This design was run with a modified .lib file in place of the original IHP SG13G2 PDK's. Gate delays, capacitances and power were changed (see the excerpt below), so these are not the results of the original IHP SG13G2. The PDK's .lef, .gds and wire RC files are unchanged.

## config.mk

```make
export PLATFORM = ihp-sg13g2
export DESIGN_NAME = int_div_core
export DESIGN_NICKNAME = d
export VERILOG_FILES = /design/src/rtl/int_div_core.sv
export SDC_FILE = /design/constraint.sdc
export NUM_CORES = 1
export LEC_CHECK = 0
export BUFFER_PORTS_ARGS = -buffer_cell sg13g2_buf_2
export CAP_MARGIN = 30
export CORE_MARGIN = 25
export CORE_UTILIZATION = 49
export CTS_BUF_LIST = sg13g2_buf_4 sg13g2_buf_8 sg13g2_buf_16
export CTS_CLUSTER_DIAMETER = 150
export DETAILED_ROUTE_END_ITERATION = 12
export GPL_TIMING_DRIVEN = 0
export LIB_FILES = /design/modified/sg13g2_stdcell_typ_1p20V_25C.lib
export PLACE_DENSITY = 0.71
export SLEW_MARGIN = 0
export SYNTH_ARGS = -nofsm -noshare
export SYNTH_HDL_FRONTEND = slang
export SYNTH_SLANG_ARGS = --single-unit
```

## constraint.sdc

```tcl
create_clock -name clk -period 2.78 [get_ports clk]
set_input_delay 0.695 -clock clk [delete_from_list [all_inputs] [get_ports clk]]
set_output_delay 0.695 -clock clk [all_outputs]
set_load 0.02 [all_outputs]
```

## src/rtl/int_div_core.sv

```systemverilog
// int_div_core: sequential unsigned restoring divider, one quotient bit per clock.
// Results and status are registered; start is accepted in IDLE and FIN only.
`default_nettype none

module int_div_core #(
   parameter int WIDTH = 8
) (
   input  logic             clk,
   input  logic             rst_n,
   input  logic             start,
   input  logic [WIDTH-1:0] dividend,
   input  logic [WIDTH-1:0] divisor,
   output logic [WIDTH-1:0] quotient,
   output logic [WIDTH-1:0] remainder,
   output logic             busy,
   output logic             done,
   output logic             div_by_zero
);

   localparam int            CW     = $clog2(WIDTH + 1);
   localparam logic [CW-1:0] LAST   = CW'(WIDTH);
   localparam logic [1:0]    S_IDLE = 2'd0;
   localparam logic [1:0]    S_RUN  = 2'd1;
   localparam logic [1:0]    S_FIN  = 2'd2;

   logic [1:0]       state;
   logic [CW-1:0]    cnt;
   logic [WIDTH-1:0] dvd;
   logic [WIDTH-1:0] dsr;
   logic [WIDTH-1:0] rem;
   logic             zero_div;

   logic [WIDTH:0]   rem_ext;
   logic [WIDTH:0]   diff;
   logic             ge;
   logic [WIDTH-1:0] rem_next;

   // One extra bit on the trial subtraction keeps the shifted-out MSB of rem.
   always_comb begin
      rem_ext  = {rem, dvd[WIDTH-1]};
      diff     = rem_ext - {1'b0, dsr};
      ge       = (rem_ext >= {1'b0, dsr});
      rem_next = ge ? diff[WIDTH-1:0] : rem_ext[WIDTH-1:0];
   end

   assign busy = (state == S_RUN);

   always_ff @(posedge clk or negedge rst_n) begin
      if (!rst_n) begin
         state       <= S_IDLE;
         cnt         <= '0;
         dvd         <= '0;
         dsr         <= '0;
         rem         <= '0;
         zero_div    <= 1'b0;
         quotient    <= '0;
         remainder   <= '0;
         done        <= 1'b0;
         div_by_zero <= 1'b0;
      end else begin
         done <= 1'b0;
         case (state)
            S_IDLE, S_FIN: begin
               if (start) begin
                  dvd         <= dividend;
                  dsr         <= divisor;
                  rem         <= '0;
                  cnt         <= '0;
                  zero_div    <= (divisor == '0);
                  quotient    <= '0;
                  remainder   <= '0;
                  div_by_zero <= 1'b0;
                  state       <= S_RUN;
               end else begin
                  state <= S_IDLE;
               end
            end
            S_RUN: begin
               if (zero_div) begin
                  quotient    <= '1;
                  remainder   <= dvd;
                  div_by_zero <= 1'b1;
                  done        <= 1'b1;
                  state       <= S_FIN;
               end else if (cnt == LAST) begin
                  // Quotient bits have been shifted into dvd as its MSBs left.
                  quotient  <= dvd;
                  remainder <= rem;
                  done      <= 1'b1;
                  state     <= S_FIN;
               end else begin
                  rem <= rem_next;
                  dvd <= {dvd[WIDTH-2:0], ge};
                  cnt <= cnt + 1'b1;
               end
            end
            default: state <= S_IDLE;
         endcase
      end
   end

endmodule

`default_nettype wire
```

## ihp-sg13g2_excerpts/config.mk

```make
# Excerpt of ihp-sg13g2/config.mk
# The design's config.mk overrides what is set with ?=.
export DONT_USE_CELLS += \
sg13g2_lgcp_1 \
sg13g2_sighold \
sg13g2_slgcp_1 \
sg13g2_dfrbp_2
export CORE_MARGIN ?= 17.5
export PLACE_DENSITY ?= 0.65
export MIN_ROUTING_LAYER    ?= Metal2
export MAX_ROUTING_LAYER    ?= Metal5
```

## ihp-sg13g2_excerpts/tech.lef

```lef
# Excerpt of ihp-sg13g2/lef/sg13g2_tech.lef
LAYER Metal2
  TYPE ROUTING ;
  DIRECTION VERTICAL ;
  PITCH 0.48 ;
  WIDTH 0.20 ;
END Metal2
LAYER Metal3
  TYPE ROUTING ;
  DIRECTION HORIZONTAL ;
  PITCH 0.42 ;
  WIDTH 0.20 ;
END Metal3
LAYER Metal4
  TYPE ROUTING ;
  DIRECTION VERTICAL ;
  PITCH 0.48 ;
  WIDTH 0.20 ;
END Metal4
LAYER Metal5
  TYPE ROUTING ;
  DIRECTION HORIZONTAL ;
  PITCH 0.42 ;
  WIDTH 0.20 ;
END Metal5
# Excerpt of ihp-sg13g2/lef/sg13g2_stdcell.lef
SITE CoreSite
  CLASS CORE ;
  SIZE 0.48 BY 3.78 ;
END CoreSite
```

## ihp-sg13g2_excerpts/setRC.tcl

```tcl
# Excerpt of ihp-sg13g2/setRC.tcl
# Resistance in kohm and capacitance in pF, per um of wire. Final timing uses extracted values instead.
set_layer_rc -layer Metal2 -resistance 2.53519E-03 -capacitance 1.69121E-04
set_layer_rc -layer Metal3 -resistance 1.54329E-03 -capacitance 1.82832E-04
set_layer_rc -layer Metal4 -resistance 6.31424E-04 -capacitance 1.66454E-04
set_layer_rc -layer Metal5 -resistance 6.84051E-04 -capacitance 8.57431E-05
set_wire_rc -signal -resistance 2.07259E-03 -capacitance 1.73072E-04
set_wire_rc -clock -resistance 2.48603E-03 -capacitance 1.44812E-04
```

## ihp-sg13g2_excerpts/modified/cells.lib

```liberty
/* modified .lib: these are not the original PDK's values */
/* An excerpt, not the whole library; the values are the modified ones that the flow read. Cells:
   for some kinds of gate, the type with the most total area after synthesis (run 1). Some cells of
   the worst setup path after layout (run 1) are included. Some of that path's arcs have their delay
   table, with only the index points near the path's slews and loads. Of an arc's conditions, only
   those that set its delay on the path are kept. The other tables are samples, cut to their first
   index points. Other cells, attributes and tables are omitted. */
/* /design/modified/sg13g2_stdcell_typ_1p20V_25C.lib (modified) */
library (sg13g2_stdcell_typ_1p20V_25C) {
  delay_model : table_lookup;
  capacitive_load_unit (1,pf);
  leakage_power_unit : "1pW";
  time_unit : "1ns";
  voltage_unit : "1V";
  input_threshold_pct_fall : 50;
  input_threshold_pct_rise : 50;
  nom_voltage : 1.2;
  output_threshold_pct_fall : 50;
  output_threshold_pct_rise : 50;
  slew_lower_threshold_pct_fall : 20;
  slew_lower_threshold_pct_rise : 20;
  slew_upper_threshold_pct_fall : 80;
  slew_upper_threshold_pct_rise : 80;
  power_lut_template (POWER_7x7ds1) {
    variable_1 : input_transition_time;
    variable_2 : total_output_net_capacitance;
  }
  lu_table_template (TIMING_DELAY_7x7ds1) {
    variable_1 : input_net_transition;
    variable_2 : total_output_net_capacitance;
  }
  power_lut_template (passive_POWER_7x1ds1) {
    variable_1 : input_transition_time;
  }
  cell (sg13g2_a21oi_1) {
    area : 9.072;
    cell_leakage_power : 113.332;
    pin (Y) {
      direction : "output";
      function : "!((A1*A2)+B1)";
    }
    pin (A1) {
      direction : "input";
      capacitance : 0.0039181;
    }
    pin (A2) {
      direction : "input";
      capacitance : 0.00396434;
    }
    pin (B1) {
      direction : "input";
      capacitance : 0.00374178;
    }
  }
  cell (sg13g2_a21oi_2) {
    area : 14.5152;
    pin (Y) {
      direction : "output";
      function : "!((A1*A2)+B1)";
      timing () {
        related_pin : "A1";
        timing_sense : negative_unate;
        timing_type : combinational;
        cell_rise (TIMING_DELAY_7x7ds1) {
          index_1 ("0.3294, 0.6408");
          index_2 ("0.001, 0.0468, 0.078");
          values ( \
            "0.110419, 0.331417, 0.44544", \
            "0.128063, 0.419599, 0.55229" \
          );
        }
      }
    }
    pin (A1) {
      direction : "input";
      capacitance : 0.00755695;
    }
    pin (A2) {
      direction : "input";
      capacitance : 0.00790436;
    }
    pin (B1) {
      direction : "input";
      capacitance : 0.00733214;
    }
  }
  cell (sg13g2_and2_1) {
    area : 9.072;
    cell_leakage_power : 166.508;
    pin (X) {
      direction : "output";
      function : "(A*B)";
      timing () {
        related_pin : "B";
        timing_sense : positive_unate;
        timing_type : combinational;
        cell_fall (TIMING_DELAY_7x7ds1) {
          index_1 ("0.0966, 0.174");
          index_2 ("0.001, 0.0234");
          values ( \
            "0.151891, 0.241827", \
            "0.188545, 0.280583" \
          );
        }
      }
    }
    pin (A) {
      direction : "input";
      capacitance : 0.00231373;
    }
    pin (B) {
      direction : "input";
      capacitance : 0.00230787;
    }
  }
  cell (sg13g2_buf_1) {
    area : 7.2576;
    cell_leakage_power : 137.896;
    pin (X) {
      direction : "output";
      function : "A";
    }
    pin (A) {
      direction : "input";
      capacitance : 0.00242183;
    }
  }
  cell (sg13g2_buf_8) {
    area : 23.5872;
    pin (X) {
      direction : "output";
      function : "A";
      timing () {
        related_pin : "A";
        timing_sense : positive_unate;
        timing_type : combinational;
        cell_fall (TIMING_DELAY_7x7ds1) {
          index_1 ("0.0186, 0.0966, 0.174");
          index_2 ("0.001, 0.1872, 0.312");
          values ( \
            "0.0876267, 0.178732, 0.22838", \
            "0.139275, 0.232062, 0.281793", \
            "0.173662, 0.269457, 0.319209" \
          );
        }
      }
    }
    pin (A) {
      direction : "input";
      capacitance : 0.00916538;
    }
  }
  cell (sg13g2_dfrbpq_1) {
    area : 48.9888;
    cell_leakage_power : 505.411;
    pin (Q) {
      direction : "output";
      function : "IQ";
      timing () {
        related_pin : "CLK";
        timing_sense : non_unate;
        timing_type : rising_edge;
        cell_fall (TIMING_DELAY_7x7ds1) {
          index_1 ("0.0186, 0.0966");
          index_2 ("0.001, 0.0234, 0.039");
          values ( \
            "0.239142, 0.324133, 0.377783", \
            "0.297436, 0.382622, 0.436485" \
          );
        }
      }
    }
    pin (CLK) {
      direction : "input";
      capacitance : 0.00384986;
      internal_power () {
        rise_power (passive_POWER_7x1ds1) {
          index_1 ("0.0186, 0.0966, 0.174");
          values ( \
            "0.0108259, 0.0104473, 0.0104732" \
          );
        }
      }
    }
    pin (D) {
      direction : "input";
      capacitance : 0.00197327;
    }
    pin (RESET_B) {
      direction : "input";
      capacitance : 0.00707046;
    }
    ff (IQ,IQN) {
      clear : "RESET_B'";
      clocked_on : "CLK";
      next_state : "D";
    }
  }
  cell (sg13g2_inv_1) {
    area : 5.4432;
    cell_leakage_power : 56.7029;
    pin (Y) {
      direction : "output";
      function : "!(A)";
      timing () {
        related_pin : "A";
        timing_sense : negative_unate;
        timing_type : combinational;
        cell_rise (TIMING_DELAY_7x7ds1) {
          index_1 ("0.0186, 0.0966, 0.174");
          index_2 ("0.001, 0.0234");
          values ( \
            "0.0326979, 0.134986", \
            "0.0633351, 0.202533", \
            "0.0786403, 0.256038" \
          );
        }
      }
    }
    pin (A) {
      direction : "input";
      capacitance : 0.0026954;
    }
  }
  cell (sg13g2_mux2_1) {
    area : 18.144;
    cell_leakage_power : 241.412;
    pin (X) {
      direction : "output";
      function : "(!S*A0)+(S*A1)";
      timing () {
        related_pin : "A0";
        timing_sense : positive_unate;
        timing_type : combinational;
        cell_rise (TIMING_DELAY_7x7ds1) {
          index_1 ("0.0186, 0.0966, 0.174");
          index_2 ("0.001, 0.0234");
          values ( \
            "0.134529, 0.254782", \
            "0.195002, 0.315822", \
            "0.236154, 0.358494" \
          );
        }
      }
      internal_power () {
        related_pin : "S";
        rise_power (POWER_7x7ds1) {
          index_1 ("0.0186, 0.0966, 0.174");
          index_2 ("0.001, 0.0234");
          values ( \
            "0.0127075, 0.0132403", \
            "0.0125796, 0.0130854", \
            "0.0125359, 0.0129426" \
          );
        }
      }
    }
    pin (A0) {
      direction : "input";
      capacitance : 0.00269713;
    }
    pin (A1) {
      direction : "input";
      capacitance : 0.00279807;
    }
    pin (S) {
      direction : "input";
      capacitance : 0.0048988;
    }
  }
  cell (sg13g2_nand2_1) {
    area : 7.2576;
    cell_leakage_power : 92.62;
    pin (Y) {
      direction : "output";
      function : "!(A*B)";
    }
    pin (A) {
      direction : "input";
      capacitance : 0.00294365;
    }
    pin (B) {
      direction : "input";
      capacitance : 0.00303768;
    }
  }
  cell (sg13g2_nand4_1) {
    area : 10.8864;
    pin (Y) {
      direction : "output";
      function : "!(A*B*C*D)";
      timing () {
        related_pin : "A";
        timing_sense : negative_unate;
        timing_type : combinational;
        cell_fall (TIMING_DELAY_7x7ds1) {
          index_1 ("0.0966, 0.174, 0.3294");
          index_2 ("0.0234, 0.039, 0.0648");
          values ( \
            "0.312621, 0.455259, 0.690458", \
            "0.351184, 0.49472, 0.730012", \
            "0.420876, 0.571553, 0.80917" \
          );
        }
      }
    }
    pin (A) {
      direction : "input";
      capacitance : 0.00292845;
    }
    pin (B) {
      direction : "input";
      capacitance : 0.00307055;
    }
    pin (C) {
      direction : "input";
      capacitance : 0.00308965;
    }
    pin (D) {
      direction : "input";
      capacitance : 0.00305933;
    }
  }
  cell (sg13g2_nor3_1) {
    area : 9.072;
    cell_leakage_power : 128.364;
    pin (Y) {
      direction : "output";
      function : "!(A+B+C)";
      timing () {
        related_pin : "A";
        timing_sense : negative_unate;
        timing_type : combinational;
        cell_rise (TIMING_DELAY_7x7ds1) {
          index_1 ("0.0186, 0.0966");
          index_2 ("0.001, 0.0234");
          values ( \
            "0.0944229, 0.33899", \
            "0.125878, 0.37267" \
          );
        }
      }
    }
    pin (A) {
      direction : "input";
      capacitance : 0.00301098;
    }
    pin (B) {
      direction : "input";
      capacitance : 0.00302226;
    }
    pin (C) {
      direction : "input";
      capacitance : 0.00289876;
    }
  }
  cell (sg13g2_o21ai_1) {
    area : 9.072;
    cell_leakage_power : 229.218;
    pin (Y) {
      direction : "output";
      function : "!((A1+A2)*B1)";
      timing () {
        related_pin : "A1";
        timing_sense : negative_unate;
        timing_type : combinational;
        cell_fall (TIMING_DELAY_7x7ds1) {
          index_1 ("0.0966, 0.174");
          index_2 ("0.001, 0.0234, 0.039");
          values ( \
            "0.127389, 0.307206, 0.420619", \
            "0.156402, 0.358959, 0.476852" \
          );
        }
      }
      internal_power () {
        related_pin : "B1";
        rise_power (POWER_7x7ds1) {
          index_1 ("0.0186, 0.0966, 0.174");
          index_2 ("0.001, 0.0234, 0.039");
          values ( \
            "0.00181245, 0.00236207, 0.00235391", \
            "0.00164831, 0.00210947, 0.00215118", \
            "0.001807, 0.00195466, 0.00210059" \
          );
        }
      }
    }
    pin (A1) {
      direction : "input";
      capacitance : 0.00316926;
    }
    pin (A2) {
      direction : "input";
      capacitance : 0.00314016;
    }
    pin (B1) {
      direction : "input";
      capacitance : 0.00301705;
    }
  }
  cell (sg13g2_or4_1) {
    area : 14.5152;
    cell_leakage_power : 162.583;
    pin (X) {
      direction : "output";
      function : "(A+B+C+D)";
      timing () {
        related_pin : "A";
        timing_sense : positive_unate;
        timing_type : combinational;
        cell_rise (TIMING_DELAY_7x7ds1) {
          index_1 ("0.0186, 0.0966");
          index_2 ("0.001, 0.0234");
          values ( \
            "0.064848, 0.131703", \
            "0.106205, 0.172913" \
          );
        }
      }
    }
    pin (A) {
      direction : "input";
      capacitance : 0.00263961;
    }
    pin (B) {
      direction : "input";
      capacitance : 0.00254709;
    }
    pin (C) {
      direction : "input";
      capacitance : 0.00251368;
    }
    pin (D) {
      direction : "input";
      capacitance : 0.00242994;
    }
  }
  cell (sg13g2_xnor2_1) {
    area : 14.5152;
    cell_leakage_power : 196.715;
    pin (Y) {
      direction : "output";
      function : "!(A^B)";
    }
    pin (A) {
      direction : "input";
      capacitance : 0.00612775;
    }
    pin (B) {
      direction : "input";
      capacitance : 0.00554626;
    }
  }
  cell (sg13g2_xor2_1) {
    area : 14.5152;
    pin (X) {
      direction : "output";
      function : "(A^B)";
      timing () {
        related_pin : "B";
        timing_sense : positive_unate;
        timing_type : combinational;
        when : "!A";
        cell_fall (TIMING_DELAY_7x7ds1) {
          index_1 ("0.0966, 0.174");
          index_2 ("0.001, 0.0234");
          values ( \
            "0.118909, 0.185006", \
            "0.141439, 0.209199" \
          );
        }
      }
    }
    pin (A) {
      direction : "input";
      capacitance : 0.00626234;
    }
    pin (B) {
      direction : "input";
      capacitance : 0.00559781;
    }
  }
}
```

The following results are with the modified .lib, not the original.
==> Cells and area after synthesis (run 1), for the excerpt's cell types <==
{ "synth_cell_usage": {"columns": ["cell_type", "n", "area_um2"], "rows": [
  ["dfrbpq_1", 49, 2400.5],
  ["o21ai_1", 44, 399.2],
  ["mux2_1", 19, 344.7],
  ["nand2_1", 22, 159.7],
  ["a21oi_1", 16, 145.2],
  ["nor3_1", 13, 117.9],
  ["and2_1", 12, 108.9],
  ["xnor2_1", 7, 101.6],
  ["buf_1", 11, 79.8],
  ["inv_1", 12, 65.3],
  ["xor2_1", 4, 58.1],
  ["nand4_1", 3, 32.7],
  ["or4_1", 2, 29.0],
  ["buf_8", 1, 23.6],
  ["a21oi_2", 1, 14.5],
  ["types not in the excerpt (19)", 84, 872.5],
  ["total", 300, 4953.1]
]} }

==> Worst setup path after layout (run 1), arc by arc <==
With extracted wires. A load is pins plus wire; the timer also models wire resistance, so a delay can differ from the table's value at that load.
{ "layout_path_start": {"path_type": "flip-flop to flip-flop", "launch_clock_arrival_ns": 0.3546} }
{ "layout_path_arcs": {"columns": ["cell_type", "pins", "edges", "wire_delay_in_ns", "input_transition_ns", "fanout", "output_load_pF", "arc_delay_ns"], "rows": [
  ["dfrbpq_1", "CLK->Q", "rise->fall", 0.0000, 0.0782, 1, 0.0098, 0.3171],
  ["buf_8", "A->X", "fall->fall", 0.0001, 0.0602, 2, 0.0102, 0.1197],
  ["buf_1", "A->X", "fall->fall", 0.0001, 0.0291, 8, 0.0320, 0.1830],
  ["and2_1", "B->X", "fall->fall", 0.0002, 0.1455, 1, 0.0061, 0.1958],
  ["o21ai_1", "A1->Y", "fall->rise", 0.0001, 0.0526, 2, 0.0095, 0.2425],
  ["nand4_1", "A->Y", "rise->fall", 0.0001, 0.2277, 4, 0.0254, 0.3932],
  ["a21oi_2", "A1->Y", "fall->rise", 0.0007, 0.3662, 4, 0.0236, 0.2257],
  ["o21ai_1", "A1->Y", "rise->fall", 0.0003, 0.1738, 1, 0.0060, 0.2013],
  ["xor2_1", "B->X", "fall->fall", 0.0000, 0.1244, 1, 0.0049, 0.1386],
  ["o21ai_1", "A2->Y", "fall->rise", 0.0000, 0.0806, 1, 0.0042, 0.1826]
]} }
{ "layout_capture": {"arrival_ns": 2.5558, "required_ns": 2.9057, "path_slack_ns": 0.3499} }

The following results are with the modified .lib, not the original.
==> impl_metrics.env, run 1 <==
export IMPL_critPathMaxStageDelay_ps=390
export IMPL_cts_hold_buffers=0
export IMPL_max_slew_margin_pct=82.0
export IMPL_cp_end_kind="flip-flop"
export IMPL_finalClockSkew_ps=7.58
export IMPL_synthCells=300
export IMPL_clock_sinks=49
export IMPL_rows=26
export IMPL_maxCapViolCount=0
export IMPL_path_clk_slew_ps=80
export IMPL_clockBufferDepth=2
export IMPL_cts_repair_resized=0
export IMPL_tns_ps=0
export IMPL_hpwl_mm=7.86
export IMPL_numCtsBuffers=9
export IMPL_synth_area_um2=4950
export IMPL_synth_seq_cells=49
export IMPL_period_share_pct=87.4
export IMPL_total_leakage_power_uw=0.351
export IMPL_grt_usage_pct=6.41
export IMPL_power_uw=3710
export IMPL_fmax_mhz=412
export IMPL_power_density_nw_per_um2=653
export IMPL_die_w_um=151
export IMPL_ant_nets=0
export IMPL_cts_setup_buffers=0
export IMPL_grt_pass1_wl_mm=16.0
export IMPL_io_buffers=37
export IMPL_initial_core_util_pct=50.5
export IMPL_synth_top_cell_by_area="dfrbpq_1"
export IMPL_synth_distinct_cells=34
export IMPL_wirelength_metal2_mm=5.35
export IMPL_required_ps=2910
export IMPL_hold_viol=0
export IMPL_firstDrtPassIters=4
export IMPL_synth_nets=319
export IMPL_cp_common_cell="o21ai_1"
export IMPL_start_kind="flip-flop"
export IMPL_synth_most_common_cell="dfrbpq_1"
export IMPL_vias=2382
export IMPL_yosys_warnings=1
export IMPL_coreArea_um2=9810
export IMPL_wl_metal3_mm=4.30
export IMPL_dr_first_iter_drc_count=222
export IMPL_gp_congestion=0.458
export IMPL_htreeDepth=3
export IMPL_drv_fanout=0
export IMPL_antenna_found_initial=0
export IMPL_min_path_type="reg2reg"
export IMPL_worstPathMaxFanout=8
export IMPL_worstSetupPathType="reg2reg"
export IMPL_dieArea_um2=22700
export IMPL_viasPerCell=6.35
export IMPL_routed_wl_mm=9.99
export IMPL_final_nets=389
export IMPL_wl_per_cell_um=26.6
export IMPL_worstMarginPinSlew_ps=452
export IMPL_antenna_cells=0
export IMPL_die_h_um=151
export IMPL_fin_crit_ps=2430
export IMPL_wl_metal4_um=341
export IMPL_final_max_slew_violation_count=0
export IMPL_drive_above_1_share_pct=17.3
export IMPL_grt_max_degree=9
export IMPL_grt_ovfl_total=0
export IMPL_ys_seq_area_share_pct=48.5
export IMPL_areaGrowthSynthToFinish_pct=14.7
export IMPL_synth_avg_cell_area_um2=16.5
export IMPL_insertion_delay_ps=360
export IMPL_netlist_top_cells_count="dfrbpq_1 (49), o21ai_1 (44), nand2_1 (22), mux2_1 (19), a21oi_1 (16)"
export IMPL_ioPinCount=38
export IMPL_drc=0
export IMPL_cts_root_buf="buf_4"
export IMPL_hold_ws_ps=474
export IMPL_cp_slowest_cell="nand4_1"
export IMPL_rsz0062_at_grt="no"
export IMPL_synth_top_area_share_pct=48.5
export IMPL_n_tap_cell=0
export IMPL_outcome="complete, no violations"
export IMPL_irDropWorstVdd_v=0.00638
export IMPL_synth_top_flop_cell="dfrbpq_1"
export IMPL_worst_ep_arrival_time_ps=2560
export IMPL_grt_pass1_vias=2513
export IMPL_cts_tree="done"
export IMPL_crit_chain="buf_8 > buf_1 > and2_1 > o21ai_1 > nand4_1 > a21oi_2 > o21ai_1 > xor2_1 > o21ai_1"
export IMPL_synthTopCellsByArea="dfrbpq_1 (48%), o21ai_1 (8.1%), mux2_1 (7.0%)"
export IMPL_finalSetupViolCount=0
[registers in the layout (all words and copies together) (netlist names)]
signal / cells
zero_div: 1
quotient: 8
state: 2
remainder: 8
div_by_zero: 1
done: 1
dvd: 8
dsr: 8
rem: 8
cnt: 4
[report_power, final]
part           total [uW]  internal, uW  switching [uW]
Combinational        1640           874             770
Clock                 488           292             196
Sequential           1580          1370             207
[metal layers]
metal   part of all wire, %  global-route usage (%)  vias up
Metal5                    0                       0        -
Metal4                  3.4                       0        0
Metal3                   43                    10.0       55
Metal2                   54                    16.4     1080
Metal1                    -                       -     1247
[cell families (layout without fill, tap and decap cells)]
kind of cell,after synthesis,in the layout,share of synthesized area (%)
mux,20,20,7.36
simple gates,115,115,21.4
buf+inv,27,102,4.03
xor+xnor,11,11,3.22
compound gates,78,78,15.5
flops,49,49,48.5
[layout make-up]
type | count | area [um2]
inverter | 13 | 72.6
timing repair buffer | 59 | 495
sequential | 49 | 2400
clock buffer | 16 | 232
buffer | 14 | 127
multi-input combinational | 224 | 2350
fill | 562 | 4130
[per-stage QoR]
step	instance area [um2]	cells	worst slack, ps	utilization, %
final	5680	375	350	57.9
after global routing	5680	375	81.4	57.9
after CTS	5680	375	372	57.9
after detailed placement	5450	359	220	55.5
after global placement	5290	337	530	53.9
after floorplan	4950	300	918	-
[worst paths after layout]
path | startpoint | endpoint | slack [ps] | cells after the start
setup / recovery | dsr[1] | rem[3] | 350 | 9
hold / removal | remainder[7] | remainder[7] | 470 | 1
setup reg to reg | dsr[1] | rem[3] | 350 | 9
hold reg to reg | remainder[7] | remainder[7] | 470 | 1
max in group asynchronous | rst_n | quotient[0] | 630 | 5
min in group asynchronous | rst_n | remainder[7] | 830 | 2
[placed cells by master (no fill, tap or decap), types with 9 or more instances in the layout]
master	instances
a21o_1	9
o21ai_1	44
nor2b_1	12
buf_2	38
nor3_1	13
buf_4	17
inv_1	12
a21oi_1	16
nand2_1	22
dfrbpq_1	49
mux2_1	19
buf_1	33
nand3_1	12
and2_1	12
nor2_1	11
[critical path, delay by kind of cell (launching register included)]
family	cells	cell delay, ps
XOR/XNOR	1	140
buffers and inverters	2	300
AO/OA/AOI/OAI	4	850
AND/OR/NAND/NOR	2	590
flip-flops	1	320
Note: power is estimated with default switching activity, not from simulation.
==> run 2, diff against run 1 <==
--- a/config.mk
+++ b/config.mk
@@ -7,6 +7,7 @@
 export LEC_CHECK = 0
 export BUFFER_PORTS_ARGS = -buffer_cell sg13g2_buf_2
 export CAP_MARGIN = 30
+export CORE_ASPECT_RATIO = 1.25
 export CORE_MARGIN = 25
 export CORE_UTILIZATION = 49
 export CTS_BUF_LIST = sg13g2_buf_4 sg13g2_buf_8 sg13g2_buf_16
The following results are with the modified .lib, not the original.
==> impl_metrics.env, run 2 (synthesis gave the netlist of run 1 again) <==
export IMPL_maxCapViolCount=0
export IMPL_layout_commonest_cell="dfrbpq_1"
export IMPL_worstSetupPathType="reg2reg"
export IMPL_pwr_share_clk_pct=13.3
export IMPL_clockBufferDepth=2
export IMPL_hpwl_mm=7.79
export IMPL_cp_common_cell="o21ai_1"
export IMPL_die_h_um=162
export IMPL_routed_wl_mm=9.99
export IMPL_critical_path_top_delay_family="compound AO/OA/AOI/OAI gates"
export IMPL_ioPinCount=38
export IMPL_antenna_cells=0
export IMPL_start_kind="flip-flop"
export IMPL_outcome="complete, no violations"
export IMPL_fin_area_um2=5680
export IMPL_clock_sinks=49
export IMPL_grt_max_degree=9
export IMPL_viasPerCell=6.30
export IMPL_placed_area_um2=5450
export IMPL_cts_root_buf="buf_4"
export IMPL_antenna_found_initial=0
export IMPL_wl_per_cell_um=26.6
export IMPL_grt_pass1_vias=2406
export IMPL_vias=2363
export IMPL_p_sw_share_pct=31.5
export IMPL_ant_nets=0
export IMPL_numCtsBuffers=9
export IMPL_worst_ep_arrival_time_ps=2510
export IMPL_period_share_pct=85.6
export IMPL_rows=29
export IMPL_irDropWorstVdd_v=0.00828
export IMPL_cts_hold_buffers=0
export IMPL_coreArea_um2=9790
export IMPL_cp_end_kind="flip-flop"
export IMPL_finalClockSkew_ps=10.6
export IMPL_final_cell_mix="dfrbpq_1 (49), o21ai_1 (44), buf_2 (38), buf_1 (33), nand2_1 (22)"
export IMPL_worstMarginPinSlew_ps=434
export IMPL_p_int_uw=2540
export IMPL_place_ws_ps=191
export IMPL_grt_usage_pct=6.28
export IMPL_cp_slowest_cell="o21ai_1"
export IMPL_initial_core_util_pct=50.6
export IMPL_fin_crit_ps=2380
export IMPL_finalSetupViolCount=0
export IMPL_total_leakage_power_uw=0.357
export IMPL_rsz0062_at_grt="no"
export IMPL_p_comb_share_pct=44.1
export IMPL_power_uw=3700
export IMPL_dieArea_um2=22700
export IMPL_grt_pass1_wl_mm=15.8
export IMPL_htreeDepth=3
export IMPL_firstDrtPassIters=4
export IMPL_path_clk_slew_ps=90
export IMPL_drv_fanout=0
export IMPL_cts_repair_resized=0
export IMPL_tns_ps=0
export IMPL_switchingPower_uw=1170
export IMPL_drc=0
export IMPL_dp_cells=359
export IMPL_finalWorstSetupSlack_ps=401
export IMPL_fmax_mhz=420
export IMPL_max_slew_margin_pct=82.7
export IMPL_cts_setup_buffers=0
export IMPL_cp_num_buf_inv=2
export IMPL_final_nets=389
export IMPL_drive_above_1_share_pct=17.3
export IMPL_min_path_type="reg2reg"
export IMPL_cts_tree="done"
export IMPL_seqPwrFrac_pct=42.6
export IMPL_critPathMaxStageDelay_ps=340
export IMPL_hold_viol=0
export IMPL_final_max_slew_violation_count=0
export IMPL_crit_chain="buf_8 > buf_1 > and2_1 > o21ai_1 > and4_1 > o21ai_1 > a22oi_1 > xnor2_1 > o21ai_1"
export IMPL_io_buffers=37
export IMPL_die_w_um=140
export IMPL_power_density_nw_per_um2=652
export IMPL_areaGrowthSynthToFinish_pct=14.7
export IMPL_n_tap_cell=0
export IMPL_grt_ovfl_total=0
export IMPL_dr_first_iter_drc_count=135
export IMPL_insertion_delay_ps=360
export IMPL_gp_congestion=0.494
export IMPL_fin_cells=375
export IMPL_required_ps=2910
export IMPL_r2r_slack_ps=400
export IMPL_worstPathMaxFanout=8
[run 2: area by class of cell]
type	instances	area, um2
multi-input combinational	224	2350
timing repair buffer	59	495
clock buffer	16	232
inverter	13	72.6
sequential	49	2400
buffer	14	127
fill	521	4110
[run 2: final timing paths]
kind,endpoint,cells after the start,start
setup / recovery,rem[4],9,dsr[1]
hold / removal,remainder[0],1,remainder[0]
setup reg to reg,rem[4],9,dsr[1]
hold reg to reg,remainder[0],1,remainder[0]
max in group asynchronous,quotient[7],4,rst_n
min in group asynchronous,remainder[3],2,rst_n
[run 2: power groups by stage]
| stage | Combinational, uW | Clock (uW) | Sequential, uW |
|---|---|---|---|
| finish | 1630 | 492 | 1580 |
| global route | 1780 | 528 | 1610 |
| detailed placement | 1630 | 0 | 1600 |
| global placement | 1560 | 0 | 1600 |
| floorplan | 1200 | 0 | 1590 |
| CTS | 1630 | 501 | 1580 |
[run 2: metal layers]
metal	vias up	GRT usage [%]	wire length, um
Metal1	1240	-	-
Metal4	0	0.0205	347
Metal2	1061	17.2	5540
Metal5	-	0	0
Metal3	62	8.91	4100
[run 2: per-stage QoR]
stage | util (%) | hold WS, ps
2_1_floorplan | - | 462
3_3_place_gp | 54.0 | 444
3_5_place_dp | 55.7 | 446
4_1_cts | 58.0 | 480
5_1_grt | 58.0 | 501
6_report | 58.0 | 476
==> run 3, diff against run 2 <==
--- a/config.mk
+++ b/config.mk
@@ -15,7 +15,7 @@
 export DETAILED_ROUTE_END_ITERATION = 12
 export GPL_TIMING_DRIVEN = 0
 export LIB_FILES = /design/modified/sg13g2_stdcell_typ_1p20V_25C.lib
-export PLACE_DENSITY = 0.71
+export PLACE_DENSITY = 0.76
 export SLEW_MARGIN = 0
 export SYNTH_ARGS = -nofsm -noshare
 export SYNTH_HDL_FRONTEND = slang
The following results are with the modified .lib, not the original.
==> impl_metrics.env, run 3 (synthesis gave the netlist of run 1 again) <==
export IMPL_irDropWorstVdd_v=0.00537
export IMPL_critPathMaxStageDelay_ps=390
export IMPL_firstDrtPassIters=4
export IMPL_fin_crit_ps=2410
export IMPL_maxCapViolCount=0
export IMPL_final_nets=389
export IMPL_fin_cells=375
export IMPL_clockBufferDepth=2
export IMPL_start_kind="flip-flop"
export IMPL_numCtsBuffers=9
export IMPL_die_h_um=162
export IMPL_max_slew_margin_pct=81.1
export IMPL_fin_area_um2=5680
export IMPL_hold_viol=0
export IMPL_total_leakage_power_uw=0.355
export IMPL_worstMarginPinSlew_ps=474
export IMPL_placed_area_um2=5450
export IMPL_grt_pass1_vias=2463
export IMPL_outcome="complete, no violations"
export IMPL_required_ps=2970
export IMPL_cts_root_buf="buf_4"
export IMPL_path_clk_slew_ps=90
export IMPL_gp_congestion=0.483
export IMPL_layout_area_seq_um2=2400
export IMPL_hpwl_mm=7.92
export IMPL_io_buffers=37
export IMPL_drc=0
export IMPL_grt_max_degree=9
export IMPL_layout_commonest_cell="dfrbpq_1"
export IMPL_n_tap_cell=0
export IMPL_tns_ps=0
export IMPL_ant_nets=0
export IMPL_initial_core_util_pct=50.6
export IMPL_grt_usage_pct=6.40
export IMPL_vias=2399
export IMPL_worstSetupPathType="reg2reg"
export IMPL_worstPathMaxFanout=8
export IMPL_dr_first_iter_drc_count=176
export IMPL_rows=29
export IMPL_clock_sinks=49
export IMPL_coreArea_um2=9790
export IMPL_finalWorstSetupSlack_ps=371
export IMPL_drive_above_1_share_pct=17.3
export IMPL_grt_ovfl_total=0
export IMPL_finalSetupViolCount=0
export IMPL_routed_wl_mm=10.2
export IMPL_drv_fanout=0
export IMPL_antenna_found_initial=0
export IMPL_fillers=530
export IMPL_multiInputGateArea_um2=2350
export IMPL_cts_setup_buffers=0
export IMPL_place_ws_ps=247
export IMPL_crit_chain="nand2b_2 > nor2_1 > nor2b_1 > nor2_2 > inv_2 > buf_4 > buf_1 > mux2_1"
export IMPL_min_path_type="reg2reg"
export IMPL_cp_end_kind="flip-flop"
export IMPL_finalClockSkew_ps=9.45
export IMPL_cts_hold_buffers=0
export IMPL_grt_pass1_wl_mm=16.1
export IMPL_final_cell_mix="dfrbpq_1 (49), o21ai_1 (44), buf_2 (38), buf_1 (33), nand2_1 (22)"
export IMPL_cts_repair_resized=0
export IMPL_insertion_delay_ps=360
export IMPL_period_share_pct=86.7
export IMPL_hold_ws_ps=475
export IMPL_wl_per_cell_um=27.2
export IMPL_viasPerCell=6.40
export IMPL_ioPinCount=38
export IMPL_power_density_nw_per_um2=655
export IMPL_antenna_cells=0
export IMPL_worst_ep_arrival_time_ps=2600
export IMPL_cts_tree="done"
export IMPL_cp_slowest_cell="mux2_1"
export IMPL_rsz0062_at_grt="no"
export IMPL_htreeDepth=3
export IMPL_dp_cells=359
export IMPL_die_w_um=140
export IMPL_areaGrowthSynthToFinish_pct=14.7
export IMPL_dieArea_um2=22700
export IMPL_final_max_slew_violation_count=0
export IMPL_fmax_mhz=415
==> run 3: cell counts in the layout (fill, tap and decap cells not counted) <==
Identical to the previous run, type by type.
==> run 3: worst paths after layout <==
kind / from / endpoint / slack, ps / cells after the start
worst max register to register: state[0] / dvd[5] / 370 / 8
worst max-delay path: state[0] / dvd[5] / 370 / 8
worst min register to register: remainder[2] / remainder[2] / 470 / 1
worst min-delay path: remainder[2] / remainder[2] / 470 / 1
max in group asynchronous: rst_n / quotient[7] / 870 / 4
min in group asynchronous: rst_n / remainder[3] / 850 / 2
==> run 3: where the power goes <==
group          switching [uW]  internal [uW]
sequential                209           1370
clock                     201            293
combinational             773            874
==> run 3: cell type report <==
cell class                 count  share of cell area, %
sequential                    49                   42.3
multi-input combinational    224                   41.4
timing repair buffer          59                   8.72
clock buffer                  16                   4.09
buffer                        14                   2.24
inverter                      13                   1.28
==> run 3: metal layers <==
| layer | up-vias | part of all wire, % | wire (um) | global-route usage, % |
|---|---|---|---|---|
| Metal5 | - | 0 | 0 | 0 |
| Metal4 | 0 | 3.0 | 304 | 0 |
| Metal3 | 68 | 40 | 4130 | 9.16 |
| Metal2 | 1086 | 57 | 5770 | 17.5 |
| Metal1 | 1245 | - | - | - |
==> run 3: worst max-delay path: cells and delay by family (launching register included) <==
| kind | cells | cell delay (ps) |
|---|---|---|
| simple gates | 4 | 950 |
| buf+inv | 3 | 550 |
| mux | 1 | 390 |
| flops | 1 | 350 |
==> run 3: through the flow <==
step                power, uW  util (%)
floorplan                2790         -
global placement         3150      54.0
detailed placement       3230      55.7
CTS                      3720      58.0
global route             3930      58.0
finish                   3720      58.0
